$ cat config.mk
export PLATFORM = ihp-sg13g2
export DESIGN_NAME = branch_resolve_unit
export DESIGN_NICKNAME = d
export VERILOG_FILES = /design/src/rtl/branch_resolve_unit.sv
export SDC_FILE = /design/constraint.sdc
export NUM_CORES = 1
export LEC_CHECK = 0
export BUFFER_PORTS_ARGS = -buffer_cell sg13g2_buf_2
export CAP_MARGIN = 20
export CORE_UTILIZATION = 25
export DETAILED_ROUTE_END_ITERATION = 6
export PLACE_DENSITY = 0.37
export SLEW_MARGIN = 40
export SYNTH_ARGS = -nofsm -noshare
export SYNTH_HDL_FRONTEND = slang
export SYNTH_SLANG_ARGS = --single-unit
$ cat constraint.sdc
create_clock -name clk -period 4.32 [get_ports clk]
set_clock_uncertainty 0.15 [all_clocks]
set_input_delay 0.216 -clock clk [delete_from_list [all_inputs] [get_ports clk]]
set_output_delay 0.216 -clock clk [all_outputs]
set_load 0.005 [all_outputs]
$ cat src/rtl/branch_resolve_unit.sv
// Branch/jump resolve stage.
//   Issue (cycle N) -> E1 register (N+1) -> registered outputs (N+2).
//   E1 evaluates condition, target and link (PC+4), and compares the outcome
//   against the fetch-time prediction. The outputs are the link writeback,
//   the predictor update, and a mispredict flush/redirect held FLUSH_HOLD cycles.
// Ports:
//   clk, reset              clock, synchronous active-high reset
//   issue_valid, RS_BR_*    issue port from the branch reservation station
//   immediate_BR, Operand*  offset and source operands
//   PC_BR                   instruction PC
//   BR_result*              link writeback (JAL/JALR with a non-zero destination)
//   BR_inst_num             program-order tag of the instruction resolved this cycle
//   BPU_update_*            predictor update (one strobe per resolved instruction)
//   BR_mispredict           flush request to fetch/rename
//   BR_redirect_PC          correct next PC, stable while BR_mispredict is high
module branch_resolve_unit #(
  parameter int unsigned XLEN       = 32,
  parameter int unsigned PHY_W      = 8,
  parameter int unsigned FLUSH_HOLD = 2
) (
  input  logic             clk,
  input  logic             reset,
  input  logic             issue_valid,
  input  logic             RS_BR_Branch,
  input  logic             RS_BR_Jump,
  input  logic             RS_BR_Jalr,
  input  logic             RS_BR_Hit,
  input  logic             RS_BR_taken,
  input  logic [PHY_W-1:0] RS_BR_Phy,
  input  logic [31:0]      RS_BR_inst_num_output,
  input  logic [2:0]       RS_BR_funct3,
  input  logic [XLEN-1:0]  immediate_BR,
  input  logic [XLEN-1:0]  Operand1_BR,
  input  logic [XLEN-1:0]  Operand2_BR,
  input  logic [XLEN-1:0]  PC_BR,
  output logic [XLEN-1:0]  BR_result,
  output logic [PHY_W-1:0] BR_result_dest,
  output logic             BR_result_valid,
  output logic [31:0]      BR_inst_num,
  output logic             BPU_update_valid,
  output logic [XLEN-1:0]  BPU_update_PC,
  output logic             BPU_update_taken,
  output logic [XLEN-1:0]  BPU_update_target,
  output logic             BR_mispredict,
  output logic [XLEN-1:0]  BR_redirect_PC
);

  localparam int unsigned TAG_W = 32;
  localparam int unsigned CNT_W = (FLUSH_HOLD < 2) ? 1 : $clog2(FLUSH_HOLD + 1);

  typedef struct packed {
    logic             branch;
    logic             jump;
    logic             jalr;
    logic             hit;
    logic             pred_taken;
    logic [PHY_W-1:0] phy;
    logic [TAG_W-1:0] tag;
    logic [2:0]       funct3;
    logic [XLEN-1:0]  imm;
    logic [XLEN-1:0]  op1;
    logic [XLEN-1:0]  op2;
    logic [XLEN-1:0]  pc;
  } br_op_t;

  typedef enum logic [0:0] {
    IDLE  = 1'b0,
    FLUSH = 1'b1
  } state_t;

  state_t           state;
  state_t           state_next;
  logic [CNT_W-1:0] hold_cnt;
  logic [CNT_W-1:0] hold_cnt_next;
  logic [TAG_W-1:0] flush_tag;

  br_op_t           issue_op;
  br_op_t           e1_op;
  logic             e1_valid;

  logic             flushing;
  logic             e1_live_c;
  logic             cond_c;
  logic             taken_c;
  logic             mp_c;
  logic [XLEN-1:0]  target_c;
  logic [XLEN-1:0]  link_c;
  logic [XLEN-1:0]  redirect_c;
  logic             kill_en_c;
  logic [TAG_W-1:0] kill_tag_c;
  logic             accept_c;

  logic             mispredict_d;
  logic [XLEN-1:0]  redirect_d;
  logic [TAG_W-1:0] flush_tag_d;

  // Pack the issue port into one payload for the E1 register.
  always_comb begin
    issue_op            = '0;
    issue_op.branch     = RS_BR_Branch;
    issue_op.jump       = RS_BR_Jump;
    issue_op.jalr       = RS_BR_Jalr;
    issue_op.hit        = RS_BR_Hit;
    issue_op.pred_taken = RS_BR_taken;
    issue_op.phy        = RS_BR_Phy;
    issue_op.tag        = RS_BR_inst_num_output;
    issue_op.funct3     = RS_BR_funct3;
    issue_op.imm        = immediate_BR;
    issue_op.op1        = Operand1_BR;
    issue_op.op2        = Operand2_BR;
    issue_op.pc         = PC_BR;
  end

  // E1 evaluation: condition, direction, target, link and prediction check.
  always_comb begin
    flushing  = (state == FLUSH);
    // Anything younger than the active flush tag is wrong-path.
    e1_live_c = e1_valid & ~(flushing & (e1_op.tag > flush_tag));

    cond_c = 1'b0;
    case (e1_op.funct3)
      3'b000:  cond_c = (e1_op.op1 == e1_op.op2);
      3'b001:  cond_c = (e1_op.op1 != e1_op.op2);
      3'b100:  cond_c = ($signed(e1_op.op1) <  $signed(e1_op.op2));
      3'b101:  cond_c = ($signed(e1_op.op1) >= $signed(e1_op.op2));
      3'b110:  cond_c = (e1_op.op1 <  e1_op.op2);
      3'b111:  cond_c = (e1_op.op1 >= e1_op.op2);
      default: cond_c = 1'b0;
    endcase

    taken_c = e1_op.jump | (e1_op.branch & cond_c);

    if (e1_op.jump && e1_op.jalr) begin
      target_c = (e1_op.op1 + e1_op.imm) & ~XLEN'(1);
    end else begin
      target_c = e1_op.pc + e1_op.imm;
    end

    link_c     = e1_op.pc + XLEN'(4);
    redirect_c = taken_c ? target_c : link_c;
    mp_c       = e1_live_c & (taken_c != (e1_op.hit & e1_op.pred_taken));
  end

  // Issue filter: a same-cycle mispredict supplies the kill tag, otherwise
  // the latched flush tag applies while flushing.
  always_comb begin
    kill_en_c  = mp_c | flushing;
    kill_tag_c = mp_c ? e1_op.tag : flush_tag;
    accept_c   = issue_valid & (RS_BR_Branch | RS_BR_Jump) &
                 ~(kill_en_c & (RS_BR_inst_num_output > kill_tag_c));
  end

  // E1 pipeline register.
  always_ff @(posedge clk) begin
    if (reset) begin
      e1_valid <= 1'b0;
      e1_op    <= '0;
    end else begin
      e1_valid <= accept_c;
      if (accept_c) begin
        e1_op <= issue_op;
      end
    end
  end

  // FSM state register.
  always_ff @(posedge clk) begin
    if (reset) begin
      state    <= IDLE;
      hold_cnt <= '0;
    end else begin
      state    <= state_next;
      hold_cnt <= hold_cnt_next;
    end
  end

  // FSM next state; a mispredict while flushing is always older and reloads the hold.
  always_comb begin
    state_next    = state;
    hold_cnt_next = hold_cnt;
    case (state)
      IDLE: begin
        if (mp_c) begin
          state_next    = FLUSH;
          hold_cnt_next = CNT_W'(FLUSH_HOLD);
        end
      end
      FLUSH: begin
        if (mp_c) begin
          hold_cnt_next = CNT_W'(FLUSH_HOLD);
        end else if (hold_cnt <= CNT_W'(1)) begin
          state_next    = IDLE;
          hold_cnt_next = '0;
        end else begin
          hold_cnt_next = hold_cnt - CNT_W'(1);
        end
      end
      default: begin
        state_next    = IDLE;
        hold_cnt_next = '0;
      end
    endcase
  end

  // FSM outputs: flush flag, redirect and flush tag for the next cycle.
  always_comb begin
    mispredict_d = (state_next == FLUSH);
    redirect_d   = BR_redirect_PC;
    flush_tag_d  = flush_tag;
    if (mp_c) begin
      redirect_d  = redirect_c;
      flush_tag_d = e1_op.tag;
    end
  end

  // Output registers: strobes for one cycle, data held until the next resolve.
  always_ff @(posedge clk) begin
    if (reset) begin
      BR_result         <= '0;
      BR_result_dest    <= '0;
      BR_result_valid   <= 1'b0;
      BR_inst_num       <= '0;
      BPU_update_valid  <= 1'b0;
      BPU_update_PC     <= '0;
      BPU_update_taken  <= 1'b0;
      BPU_update_target <= '0;
      BR_mispredict     <= 1'b0;
      BR_redirect_PC    <= '0;
      flush_tag         <= '0;
    end else begin
      BR_result_valid  <= e1_live_c & e1_op.jump & (e1_op.phy != '0);
      BPU_update_valid <= e1_live_c;
      BR_mispredict    <= mispredict_d;
      BR_redirect_PC   <= redirect_d;
      flush_tag        <= flush_tag_d;
      if (e1_live_c) begin
        BR_result         <= link_c;
        BR_result_dest    <= e1_op.phy;
        BR_inst_num       <= e1_op.tag;
        BPU_update_PC     <= e1_op.pc;
        BPU_update_taken  <= taken_c;
        BPU_update_target <= target_c;
      end
    end
  end

endmodule

Word-level counts from Yosys, hierarchy flattened
Cells that the tools add are included.
W data, S select, Z words.
- $add $sub $neg: 4
- magnitude comparators: 7
- equality and inequality tests: 9
- mux-type cells: 12
- bitwise gates (word level): 16
- reduce and logical (&&, ||, !) cells: 3
- operators with widths (kind ; count):
    $mux W32 ; 3
    $add A32 B32 Y32 ; 2
    $ge A32 B32 Y1 ; 2
    $gt A32 B32 Y1 ; 2
    $lt A32 B32 Y1 ; 2
    $add A32 B3 Y32 const B ; 1
    $eq A32 B32 Y1 ; 1
    $ne A32 B32 Y1 ; 1
    $eq A3 B3 Y1 const B ; 4
    $and A1 B1 Y1 ; 10
    $reduce_bool A8 Y1 ; 1
    $mux W2 ; 3
    $pmux W1 S6 ; 1
    $pmux W2 S2 ; 1
    $eq A3 B1 Y1 const B ; 1
    $logic_not A3 Y1 ; 1
    $mux W1 ; 3
    $not A1 Y1 ; 3
    $or A1 B1 Y1 ; 3
    $le A2 B1 Y1 const B ; 1
    $ne A2 B2 Y1 const B ; 1
    $pmux W1 S2 ; 1
    $sub A2 B1 Y2 const B ; 1
    $logic_and A1 B1 Y1 ; 1
    $ne A1 B1 Y1 ; 1
- flip-flop bits (word level): 383
- input bits: 179
- output and inout port bits: 172
- logic and storage cells: 76

Longest topological paths before layout
Gate-level depths: netlist of the first run.
- depth in word-level cells: 11
- depth in mapped cells: 29
- mapped depth without buffers: 17

Worst setup path after synthesis of the first run
OpenSTA, ideal clock, no wires.
- path type: reg2reg
- start: register e1_op[93] (netlist bit)
- end: register e1_op[100] (netlist bit)
- setup time: 0.122 ns
- data arrival time: 3.215 ns
- path slack: 0.834 ns
- cell stages (with the launch flop): 28
- path buffers: 10
- clock period less this slack: 3.486 ns
- path through: dfrbpq_1 -> buf_8 -> nor2b_2 -> nor4_2 -> and4_1 -> buf_2 -> and4_1 -> buf_2 -> a21oi_1 -> and4_1 -> or3_1 -> a221oi_1 -> buf_2 -> and3_2 -> buf_8 -> nor2_2 -> buf_8 -> a221oi_1 -> nand4_1 -> or4_1 -> buf_4 -> or4_1 -> and3_1 -> a22oi_1 -> buf_8 -> buf_16 -> buf_16 -> mux2_1
- word-level cells in the longest chain between the ends: 11
- elaborated cells on any way between the ends: 17
- classes of those cells: order compare (5); eq/ne (3); mux (2); bitwise (7)
- RTL lines (item ; RTL line ; RTL):
    from (decl) ; 78 ; br_op_t e1_op;
    from (signal assigned) ; 161 ; e1_op <= issue_op;
    $ge A32 B32 Y1, or another cell as far along ; 127 ; 3'b111: cond_c = (e1_op.op1 >= e1_op.op2);
    $pmux W1 S6 (*) ; 121 ; case (e1_op.funct3)
    $and A1 B1 Y1 (*) ; 131 ; taken_c = e1_op.jump | (e1_op.branch & cond_c);
    $or A1 B1 Y1 (*) ; 131 ;
    $ne A1 B1 Y1 (*) ; 141 ; mp_c = e1_live_c & (taken_c != (e1_op.hit & e1_op.pred_taken));
    $and A1 B1 Y1 (*) ; 141 ;
    $mux W32 ; 148 ; kill_tag_c = mp_c ? e1_op.tag : flush_tag;
    $gt A32 B32 Y1 ; 150 ; ~(kill_en_c & (RS_BR_inst_num_output > kill_tag_c));
    $and A1 B1 Y1 (*) ; 150 ;
    $not A1 Y1 (*) ; 150 ;
    $and A1 B1 Y1 (*) ; 149 ; accept_c = issue_valid & (RS_BR_Branch | RS_BR_Jump) &
Mark *: on every way between the ends. The rest lies on a longest branch, timed or not.
A chain may end at the register's enable or synchronous reset.

Worst setup path in the final report of the first run
- start: register e1_op[141] (netlist bit)
- end: register e1_op[97] (netlist bit)
- word-level cells in the longest chain between the ends: 10
- elaborated cells on any way between the ends: 11
- classes of those cells: order compare (2); mux (1); bitwise (8)
- RTL lines (item ; RTL line ; RTL):
    $gt A32 B32 Y1 ; 118 ; e1_live_c = e1_valid & ~(flushing & (e1_op.tag > flush_tag));
    $and A1 B1 Y1 ; 118 ;
    $not A1 Y1 ; 118 ;
    $and A1 B1 Y1 ; 118 ;
    $and A1 B1 Y1 ; 141 ;
    $mux W32 ; 148 ;
    $gt A32 B32 Y1 ; 150 ;
    $and A1 B1 Y1 (*) ; 150 ;
    $not A1 Y1 (*) ; 150 ;
    $and A1 B1 Y1 (*) ; 149 ;
Marks and branches as above.

==> flow_summary_export.csv, run 1 <==
group,metric,value,unit
outcome,status,"complete, no violations",
sta,min_period,4.117,ns
synth,yosysSeqAreaShare,40.28,%
sta,rsz0062_at_grt,"true",
global_route,overflow,0,
detailed_routing,vias,22560,
clock_tree,clk_pin_slew,0.03,ns
synth,yosys.cell_types.count,39,
placed_design,place_hpwl,111600,um
final_layout,fin_nets,4284,
placed_design,numPortBuffers,350,
critical_path,crit_path_max_fanout,8,
detailed_routing,drcViolationCount,0,
synth,synthCells,3135,
clock_tree,tritoncts,"done",
die,io-pin-count,351,
sta,worst_pin_slew,0.5666,ns
detailed_routing,wl_per_cell,32.82,um
sta,drv_fanout,0,
critical_path,path_class,"flip-flop to flip-flop",
clock_tree,clk_latency,0.30,ns
global_route,grt_use_total,7.861,%
global_route,grt_max_degree,9,
synth,yosys-top-cells-count,"dfrbpq_1 (381), nor2b_1 (355), nand2_1 (345)",
sta,slew_violations,0,
die,coreArea,183700,um^2
detailed_routing,drt_iter0_markers,1043,
critical_path,start_kind,"flip-flop",
synth,synth_area_leaders,"dfrbpq_1 (40%), mux2_1 (8.8%), nor2b_1 (6.9%)",
pwr,irDropWorstVdd,0.007658,V
sta,setup_tns,0,ns
clock_tree,root_buffer,"buf_16",
placed_design,dp_slack,-0.3339,ns
synth,yosysMostFrequentCell,"dfrbpq_1",
detailed_routing,drt-total-wl,134700,um
pwr,p_leak,8126,nW
final_layout,final_util,31.41,%
synth,synthFlopType,"dfrbpq_1",
pwr,power_density,167.5,nW/um^2
die,tap_cells,0,
sta,finalSetupViolCount,0,
min_path,hold_path.class,"input pin to flip-flop",
final_layout,area_delta_synth_final,24.51,%
sta,period_share,95.30,%
die,fp.dieArea,216700,um^2
die,initial_core_util,25.23,%
sta,hold_viol,0,
synth,synth_top_area_share,40.28,%
critical_path,cp-end-kind,"flip-flop",
final_layout,insertedDiodeCount,0,
global_route,grt_pass1_wl,191100,um
global_route,grt_pass1_vias,23920,
global_route,antenna_found_initial,1,
critical_path,required,4.35,ns
final_layout,final_cells,4104,
placed_design,gp_congestion,0.4999,
sta,slew_headroom,77.40,%
clock_tree,cts_buffers,57,
synth,postSynthRegisterBits,381,
final_layout,fillers,12530,
placed_design,placedCellCount,3864,
die,die_x,465.6,um
critical_path,cp.arrival,4.15,ns
detailed_routing,routed_via_density,5.498,
synth,synth_area,46340,um^2
clock_tree,clock_path_buffers,3,
flow_run,maxCapViolations,0,
sta,layout_setup_ws,0.2030,ns
die,rows,113,
synth,avgSynthCellArea,14.78,um^2
die,die_y,465.6,um
sta,max_freq,0.2429,GHz
final_layout,drive_gt1_share,13.26,%
clock_tree,clock-sinks,381,
synth,yosys.area.top_type,"dfrbpq_1",
detailed_routing,firstDrtPassIters,4,
clock_tree,cts_max_level,3,
detailed_routing,antenna_left,0,
synth,yosys_warnings,1,
[power breakdown]
group | total [mW] | internal [mW] | switching [mW]
registers | 5.17 | 5.02 | 0.146
logic | 1.40 | 0.700 | 0.701
clock network | 3.10 | 1.94 | 1.16
[worst max-delay path, stage by stage, from the launching register on]
cell      delay [ns]
dfrbpq_1        0.24
or2_1           0.14
a221oi_1        0.23
nand4_1         0.17
buf_4           0.12
nor4_2          0.26
nor4_1          0.10
or3_1           0.17
a21o_1          0.16
and4_1          0.15
nand3_1         0.07
buf_2           0.13
buf_1           0.11
nand3_1         0.10
a221oi_1        0.22
nand4_1         0.13
or4_1           0.29
or4_1           0.20
and3_1          0.09
a22oi_1         0.15
buf_8           0.16
buf_4           0.12
buf_16          0.08
buf_2           0.09
mux2_1          0.15
[metal layers]
| metal | up-vias | track usage [%] | routed length, um |
|---|---|---|---|
| Metal3 | 176 | 13.84 | 64630 |
| Metal5 | - | 0 | 0 |
| Metal4 | 0 | 0.04979 | 1286 |
| Metal2 | 10160 | 17.84 | 68760 |
| Metal1 | 12230 | - | - |
[final timing paths]
path	start	to	slack (ns)	cells past startpoint
min	PC_BR[13]	e1_op[13]$_SDFFE_PP0P_	0.06	3
max reg2reg	e1_op[141]$_SDFFE_PP0P_	e1_op[97]$_SDFFE_PP0P_	0.20	24
max	e1_op[141]$_SDFFE_PP0P_	e1_op[97]$_SDFFE_PP0P_	0.20	24
min reg2reg	BR_redirect_PC[26]$_SDFFE_PP0P_	BR_redirect_PC[26]$_SDFFE_PP0P_	0.14	2
[timing repair]
item / 4_1_cts / 5_1_grt
endpoints found under the hold margin: 143 / 0
hold buffers: 143 / 0
pin swaps: 13 / 49
setup buffers: 9 / 36
endpoints found under the setup margin: 167 / 177
gates resized for setup: 16 / 98
[layout make-up]
| cell class | count | area, um^2 | area share [%] |
|---|---|---|---|
| multi-input cells | 2296 | 23560 | 40.82 |
| flip-flops and latches | 381 | 18690 | 32.40 |
| repair buffers | 877 | 9471 | 16.41 |
| tie cells | 381 | 2765 | 4.792 |
| clock buffers | 58 | 2609 | 4.522 |
| inverters | 111 | 607.8 | 1.053 |
[flip-flops by register name (all words and copies together) (netlist names)]
name               flops
e1_op                176
BPU_update_target     32
BR_inst_num           32
BR_redirect_PC        32
BR_result             32
flush_tag             32
BPU_update_PC         30
BR_result_dest         8
hold_cnt               2
BPU_update_taken       1
BPU_update_valid       1
BR_mispredict          1
BR_result_valid        1
e1_valid               1
[stage by stage]
step | cell area, um^2 | hold WS, ns | total power, mW
finish | 57700 | 0.06035 | 9.668
global route | 57700 | 0.01243 | 10.05
CTS | 56720 | 0.0004781 | 9.691
detailed placement | 51640 | 0.1366 | 6.480
global placement | 51630 | 0.1378 | 6.488
floorplan | 49100 | 0.1198 | 6.053
[cell families after synthesis]
| group | synth area share, % |
|---|---|
| buf+inv | 9.072 |
| mux | 8.813 |
| other cells | 0.01566 |
| simple gates | 26.53 |
| xor+xnor | 4.949 |
| compound gates | 10.34 |
| flops | 40.28 |
[cells in the final DEF (no fill, tap or decap), types with 130 or more instances in the layout]
| cell | synthesis | final |
|---|---|---|
| a21oi_1 | 227 | 227 |
| mux2_1 | 224 | 224 |
| nand2_1 | 345 | 344 |
| o21ai_1 | 130 | 130 |
| dfrbpq_1 | 381 | 365 |
| nor2b_1 | 355 | 352 |
| tiehi | 1 | 381 |
| nor2_1 | 321 | 321 |
| buf_2 | 39 | 380 |
| dlygate4sd3_1 | 0 | 143 |
| buf_1 | 252 | 297 |
No activity file was read; power rests on OpenSTA's default activity.
==> run 2: changes to the inputs <==
- CTS_BUF_LIST: unset -> sg13g2_buf_4 sg13g2_buf_8
==> flow_summary_export.csv, run 2 (synthesis results as in run 1) <==
group,metric,value,unit
outcome,status,"complete, no violations",
sta,setup_tns,0,ns
placed_design,place_area,51640,um^2
sta,hold_ws,0.06898,ns
clock_tree,cts_max_level,3,
sta,hold_viol,0,
final_layout,largest_reg_flops,176,
die,io-pin-count,351,
die,coreArea,183700,um^2
clock_tree,clk_pin_slew,0.04,ns
critical_path,r2r_slack,0.15,ns
sta,drv_fanout,0,
die,initial_core_util,25.23,%
min_path,hold_path.class,"input pin to flip-flop",
placed_design,gp_congestion,0.4999,
critical_path,r2r-end,"e1_op[64]$_SDFFE_PP0P_",
final_layout,drive_gt1_share,13.60,%
final_layout,fin_nets,4313,
flow_run,maxCapViolations,0,
clock_tree,cts_buffers,58,
final_layout,mostFrequentLayoutCells,"buf_2 (386), tiehi (381), dfrbpq_1 (367)",
sta,period_share,96.46,%
detailed_routing,vias,22680,
sta,min_period,4.167,ns
min_path,min-delay-start,"RS_BR_inst_num_output[5]",
critical_path,reg2reg_depth,26,
clock_tree,clock-sinks,381,
global_route,grt_max_degree,9,
pwr,irDropWorstVdd,0.007704,V
final_layout,design_area,57270,um^2
pwr,power_density,152.6,nW/um^2
detailed_routing,routed_via_density,5.468,
critical_path,cp-end-kind,"flip-flop",
min_path,holdPathEnd,"e1_op[136]$_SDFFE_PP0P_",
critical_path,cp.arrival,4.24,ns
die,die_y,465.6,um
clock_tree,clk_latency,0.35,ns
global_route,antenna_found_initial,1,
pwr,p_leak,8127,nW
global_route,grt_pass1_vias,24010,
clock_tree,tritoncts,"done",
detailed_routing,antenna_left,0,
sta,slew_violations,0,
final_layout,insertedDiodeCount,0,
sta,worst_pin_slew,0.5911,ns
clock_tree,clock_path_buffers,3,
placed_design,place_hpwl,111600,um
detailed_routing,firstDrtPassIters,5,
die,die_x,465.6,um
detailed_routing,wl_per_cell,32.56,um
global_route,overflow,0,
die,rows,113,
die,fp.dieArea,216700,um^2
final_layout,final_common_cell,"buf_2",
critical_path,path_class,"flip-flop to flip-flop",
global_route,grt_use_total,7.888,%
detailed_routing,drt-total-wl,135100,um
critical_path,crit_path_max_fanout,7,
pwr,p_total,8.740,mW
detailed_routing,drcViolationCount,0,
sta,slew_headroom,76.43,%
clock_tree,root_buffer,"buf_8",
sta,max_freq,0.2400,GHz
final_layout,area_delta_synth_final,23.58,%
placed_design,numPortBuffers,350,
detailed_routing,drt_iter0_markers,939,
min_path,whs_path_depth,4,
critical_path,required,4.40,ns
final_layout,top_register,"e1_op",
final_layout,final_util,31.18,%
sta,finalSetupViolCount,0,
sta,rsz0062_at_grt,"true",
critical_path,r2r_start,"e1_op[141]$_SDFFE_PP0P_",
critical_path,start_kind,"flip-flop",
global_route,grt_pass1_wl,192100,um
die,tap_cells,0,
[run 2: changes by cell type in the layout (fill, tap and decap cells not counted), moves of 2 or more]
cell,delta
dlygate4sd3_1,+22
buf_16,-53
buf_1,-3
inv_2,+2
buf_8,+65
nor3_2,+3
inv_1,+7
dfrbpq_2,-2
buf_4,-2
nor3_1,-3
buf_2,+6
dfrbpq_1,+2
[run 2: worst max path at each step]
stage                             from                 endpoint  slack [ns]  cells after the start
6_report       e1_op[141]$_SDFFE_PP0P_   e1_op[64]$_SDFFE_PP0P_        0.15                     26
5_1_grt         e1_op[90]$_SDFFE_PP0P_   e1_op[64]$_SDFFE_PP0P_       -0.11                     25
3_5_place_dp    e1_op[41]$_SDFFE_PP0P_   e1_op[94]$_SDFFE_PP0P_       -0.33                     25
3_3_place_gp    e1_op[73]$_SDFFE_PP0P_  e1_op[157]$_SDFFE_PP0P_       -0.18                     24
4_1_cts         e1_op[65]$_SDFFE_PP0P_   e1_op[45]$_SDFFE_PP0P_       0.001                     24
2_1_floorplan   e1_op[93]$_SDFFE_PP0P_  e1_op[100]$_SDFFE_PP0P_        0.83                     27
[run 2: repair_timing]
item / CTS / global route
setup buffers: 9 / 37
pin swaps: 15 / 44
gates resized for setup: 18 / 110
hold buffers: 165 / 0
setup endpoints to repair: 167 / 177
gates cloned: 0 / 0
hold endpoints to repair: 164 / 0
[run 2: power breakdown]
group / switching (mW) / internal [mW] / total [mW]
sequential: 0.146 / 5.01 / 5.15
combinational: 0.708 / 0.725 / 1.43
clock: 1.03 / 1.11 / 2.15
total: 1.89 / 6.84 / 8.74
[run 2: area by class of cell]
class	instances	area (um^2)
Tie cell	381	2765
Timing Repair Buffer	905	10040
Inverter	111	607.8
Fill cell	12590	126400
Multi-Input combinational cell	2296	23580
Clock buffer	65	1533
Sequential cell	381	18690
Clock inverter	9	52.62
[run 2: worst max-delay path: stages (launching register included)]
cell and delay (ns):
dfrbpq_1 0.24, or2_1 0.14, a221oi_1 0.25, nand4_1 0.18, buf_4 0.12, nor4_2 0.26, nor4_1 0.10, or3_1 0.17
a21o_1 0.16, and4_1 0.14, nand3_1 0.07, buf_1 0.10, buf_4 0.14, buf_2 0.13, nand3_1 0.11, buf_1 0.10
nand3_1 0.05, nand4_1 0.15, nor4_1 0.17, and4_1 0.24, a22oi_1 0.08, a22oi_1 0.18, buf_8 0.15, buf_1 0.10
buf_8 0.08, buf_2 0.11, mux2_1 0.17
[run 2: through the flow]
step | cells | setup slack, ns
after floorplan | 3515 | 0.8335
after global placement | 3863 | -0.1766
after detailed placement | 3864 | -0.3339
after CTS | 4112 | 0.0009965
final | 4148 | 0.1528
after global routing | 4148 | -0.1135
[run 2: per-layer routing]
| layer | wire length [um] | part of all wire (%) | global-route usage (%) |
|---|---|---|---|
| Metal2 | 69190 | 51 | 17.92 |
| Metal3 | 64730 | 48 | 13.88 |
| Metal4 | 1140 | 0.84 | 0.04022 |
| Metal5 | 0 | 0 | 0 |
==> run 3: changes to the inputs <==
- ABC_AREA: unset -> 1
- CTS_CLUSTER_SIZE: unset -> 8
==> flow_summary_export.csv, run 3 <==
group,metric,value,unit
outcome,status,"complete, no violations",
final_layout,final_common_cell,"nand2_1",
detailed_routing,drcViolationCount,0,
min_path,hold_path.class,"input pin to flip-flop",
clock_tree,clock_path_buffers,3,
pwr,p_total,9.075,mW
sta,hold_ws,0.03469,ns
synth,synth_area_leaders,"dfrbpq_1 (42%), nand2_1 (9.0%), inv_1 (6.3%)",
global_route,overflow,0,
detailed_routing,vias,23000,
synth,avgSynthCellArea,13.43,um^2
final_layout,drive_gt1_share,21.65,%
critical_path,slowest_delay,0.24,ns
clock_tree,clk_pin_slew,0.04,ns
sta,drv_fanout,0,
detailed_routing,wl_per_cell,28.39,um
synth,yosys-top-cells-count,"nand2_1 (557), inv_1 (515), dfrbpq_1 (381)",
pwr,irDropWorstVdd,0.002931,V
critical_path,r2r-end,"e1_op[31]$_SDFFE_PP0P_",
critical_path,slowest_stage,"o21ai_1",
sta,worst_pin_slew,0.5010,ns
critical_path,reg2reg_depth,40,
placed_design,place_hpwl,105800,um
synth,yosys.cell_types.count,38,
pwr,power_density,159.3,nW/um^2
clock_tree,cts_buffers,58,
global_route,antenna_found_initial,1,
clock_tree,cts_max_level,3,
critical_path,r2r_slack,0.07,ns
synth,postSynthRegisterBits,381,
critical_path,critPathTopFamily,"simple AND/OR/NAND/NOR gates",
global_route,grt_pass1_vias,24330,
synth,synth_top_area_share,41.72,%
final_layout,top_register,"e1_op",
die,die_y,458.0,um
critical_path,cp_num_buf_inv,9,
critical_path,cp.arrival,4.34,ns
die,rows,111,
flow_run,maxCapViolations,0,
final_layout,area_delta_synth_final,27.36,%
placed_design,gp_congestion,0.5131,
sta,min_period,4.249,ns
clock_tree,clk_latency,0.36,ns
synth,yosysMostFrequentCell,"nand2_1",
final_layout,fin_nets,4674,
clock_tree,clock-sinks,381,
synth,synthFlopType,"dfrbpq_1",
critical_path,start_kind,"flip-flop",
sta,period_share,98.35,%
synth,yosys_warnings,1,
critical_path,cp-end-kind,"flip-flop",
sta,setup_tns,0,ns
detailed_routing,firstDrtPassIters,5,
critical_path,required,4.41,ns
synth,yosysSeqAreaShare,41.72,%
final_layout,design_area,56970,um^2
die,fp.dieArea,209800,um^2
final_layout,largest_reg_flops,176,
critical_path,critPathLaunch,"e1_op[64]$_SDFFE_PP0P_",
die,io-pin-count,351,
critical_path,r2r_start,"e1_op[64]$_SDFFE_PP0P_",
die,die_x,458.0,um
critical_path,crit_path_end,"e1_op[31]$_SDFFE_PP0P_",
sta,max_freq,0.2354,GHz
final_layout,mostFrequentLayoutCells,"nand2_1 (524), inv_1 (508), tiehi (381)",
die,coreArea,177200,um^2
synth,synth_area,44740,um^2
detailed_routing,routed_via_density,5.105,
global_route,grt_use_total,7.753,%
critical_path,crit_path_max_fanout,8,
sta,finalSetupViolCount,0,
sta,slew_violations,0,
sta,slew_headroom,80.02,%
pwr,p_leak,7739,nW
global_route,grt_pass1_wl,184400,um
synth,yosys.area.top_type,"dfrbpq_1",
clock_tree,root_buffer,"buf_8",
clock_tree,tritoncts,"done",
detailed_routing,antenna_left,0,
sta,rsz0062_at_grt,"true",
critical_path,path_class,"flip-flop to flip-flop",
detailed_routing,drt-total-wl,127900,um
synth,synthCells,3330,
global_route,grt_max_degree,9,
placed_design,place_area,50550,um^2
placed_design,numPortBuffers,350,
final_layout,fillers,12270,
sta,hold_viol,0,
critical_path,cp.depth,40,
die,tap_cells,0,
detailed_routing,drt_iter0_markers,836,
die,initial_core_util,25.24,%
placed_design,dp_slack,-0.7503,ns
final_layout,insertedDiodeCount,0,
sta,layout_setup_ws,0.07127,ns
-- run 3: timing repair --
| action | in CTS | in global routing |
|---|---|---|
| endpoints found under the hold margin | 171 | 1 |
| setup buffers | 11 | 79 |
| hold buffers | 167 | 1 |
| gates resized for setup | 29 | 176 |
| pin swaps | 10 | 104 |
| setup endpoints to repair | 172 | 183 |
-- run 3: cell type report --
class | instances | area (um^2) | area share (%)
sequential | 381 | 18690 | 32.81
inverter | 542 | 3045 | 5.344
clock inverter | 1 | 7.258 | 0.01274
multi-input combinational | 2187 | 19790 | 34.74
tie | 381 | 2765 | 4.853
timing repair buffer | 944 | 11070 | 19.43
clock buffer | 68 | 1604 | 2.815
-- run 3: cells by family (layout without fill, tap and decap cells) --
logic type             Yosys count  after routing  share of synthesized area [%]
AND/OR/NAND/NOR               1574           1574                          30.36
buffers and inverters          761           1555                          14.56
AO/OA/AOI/OAI                  569            569                          11.88
flip-flops                     381            381                          41.72
XOR/XNOR                        42             42                          1.363
multiplexers                     2              2                        0.08517
other                            1            381                        0.01622
-- run 3: routing by layer --
layer | global-route usage, % | wire length [um] | share of wire, %
Metal2 | 17.03 | 62640 | 49
Metal3 | 14.15 | 63760 | 50
Metal4 | 0 | 1445 | 1.1
Metal5 | 0 | 14 | 0.011
-- run 3: power breakdown --
part / switching [mW] / total, mW / internal (mW)
sequential: 0.157 / 5.24 / 5.09
clock: 1.03 / 2.19 / 1.16
combinational: 0.921 / 1.64 / 0.719
total: 2.10 / 9.07 / 6.96
-- run 3: worst min path at each step --
| stage | end | from | slack, ns | depth (start not counted) |
|---|---|---|---|---|
| floorplan | BR_result_valid$_SDFF_PP0_ | e1_op[174]$_SDFFE_PP0P_ | 0.11 | 2 |
| CTS | e1_op[94]$_SDFFE_PP0P_ | Operand1_BR[30] | 0.004 | 5 |
| finish | e1_op[94]$_SDFFE_PP0P_ | Operand1_BR[30] | 0.03 | 5 |
| global route | e1_op[9]$_SDFFE_PP0P_ | PC_BR[9] | 0.009 | 5 |
| detailed placement | BR_redirect_PC[15]$_SDFFE_PP0P_ | BR_redirect_PC[15]$_SDFFE_PP0P_ | 0.13 | 2 |
| global placement | BR_inst_num[21]$_SDFFE_PP0P_ | BR_inst_num[21]$_SDFFE_PP0P_ | 0.13 | 2 |
-- run 3: tightest hold or removal path, stage by stage --
cell	delay [ns]
buf_2	0.06
inv_1	0.06
nand3_1	0.08
nand2_1	0.05
nor2_2	0.03
-- run 3: metrics by stage --
step,util (%),cells
after global placement,28.51,4181
after detailed placement,28.52,4183
after CTS,31.08,4430
after global routing,32.15,4504
final,32.15,4504
after floorplan,-,3710
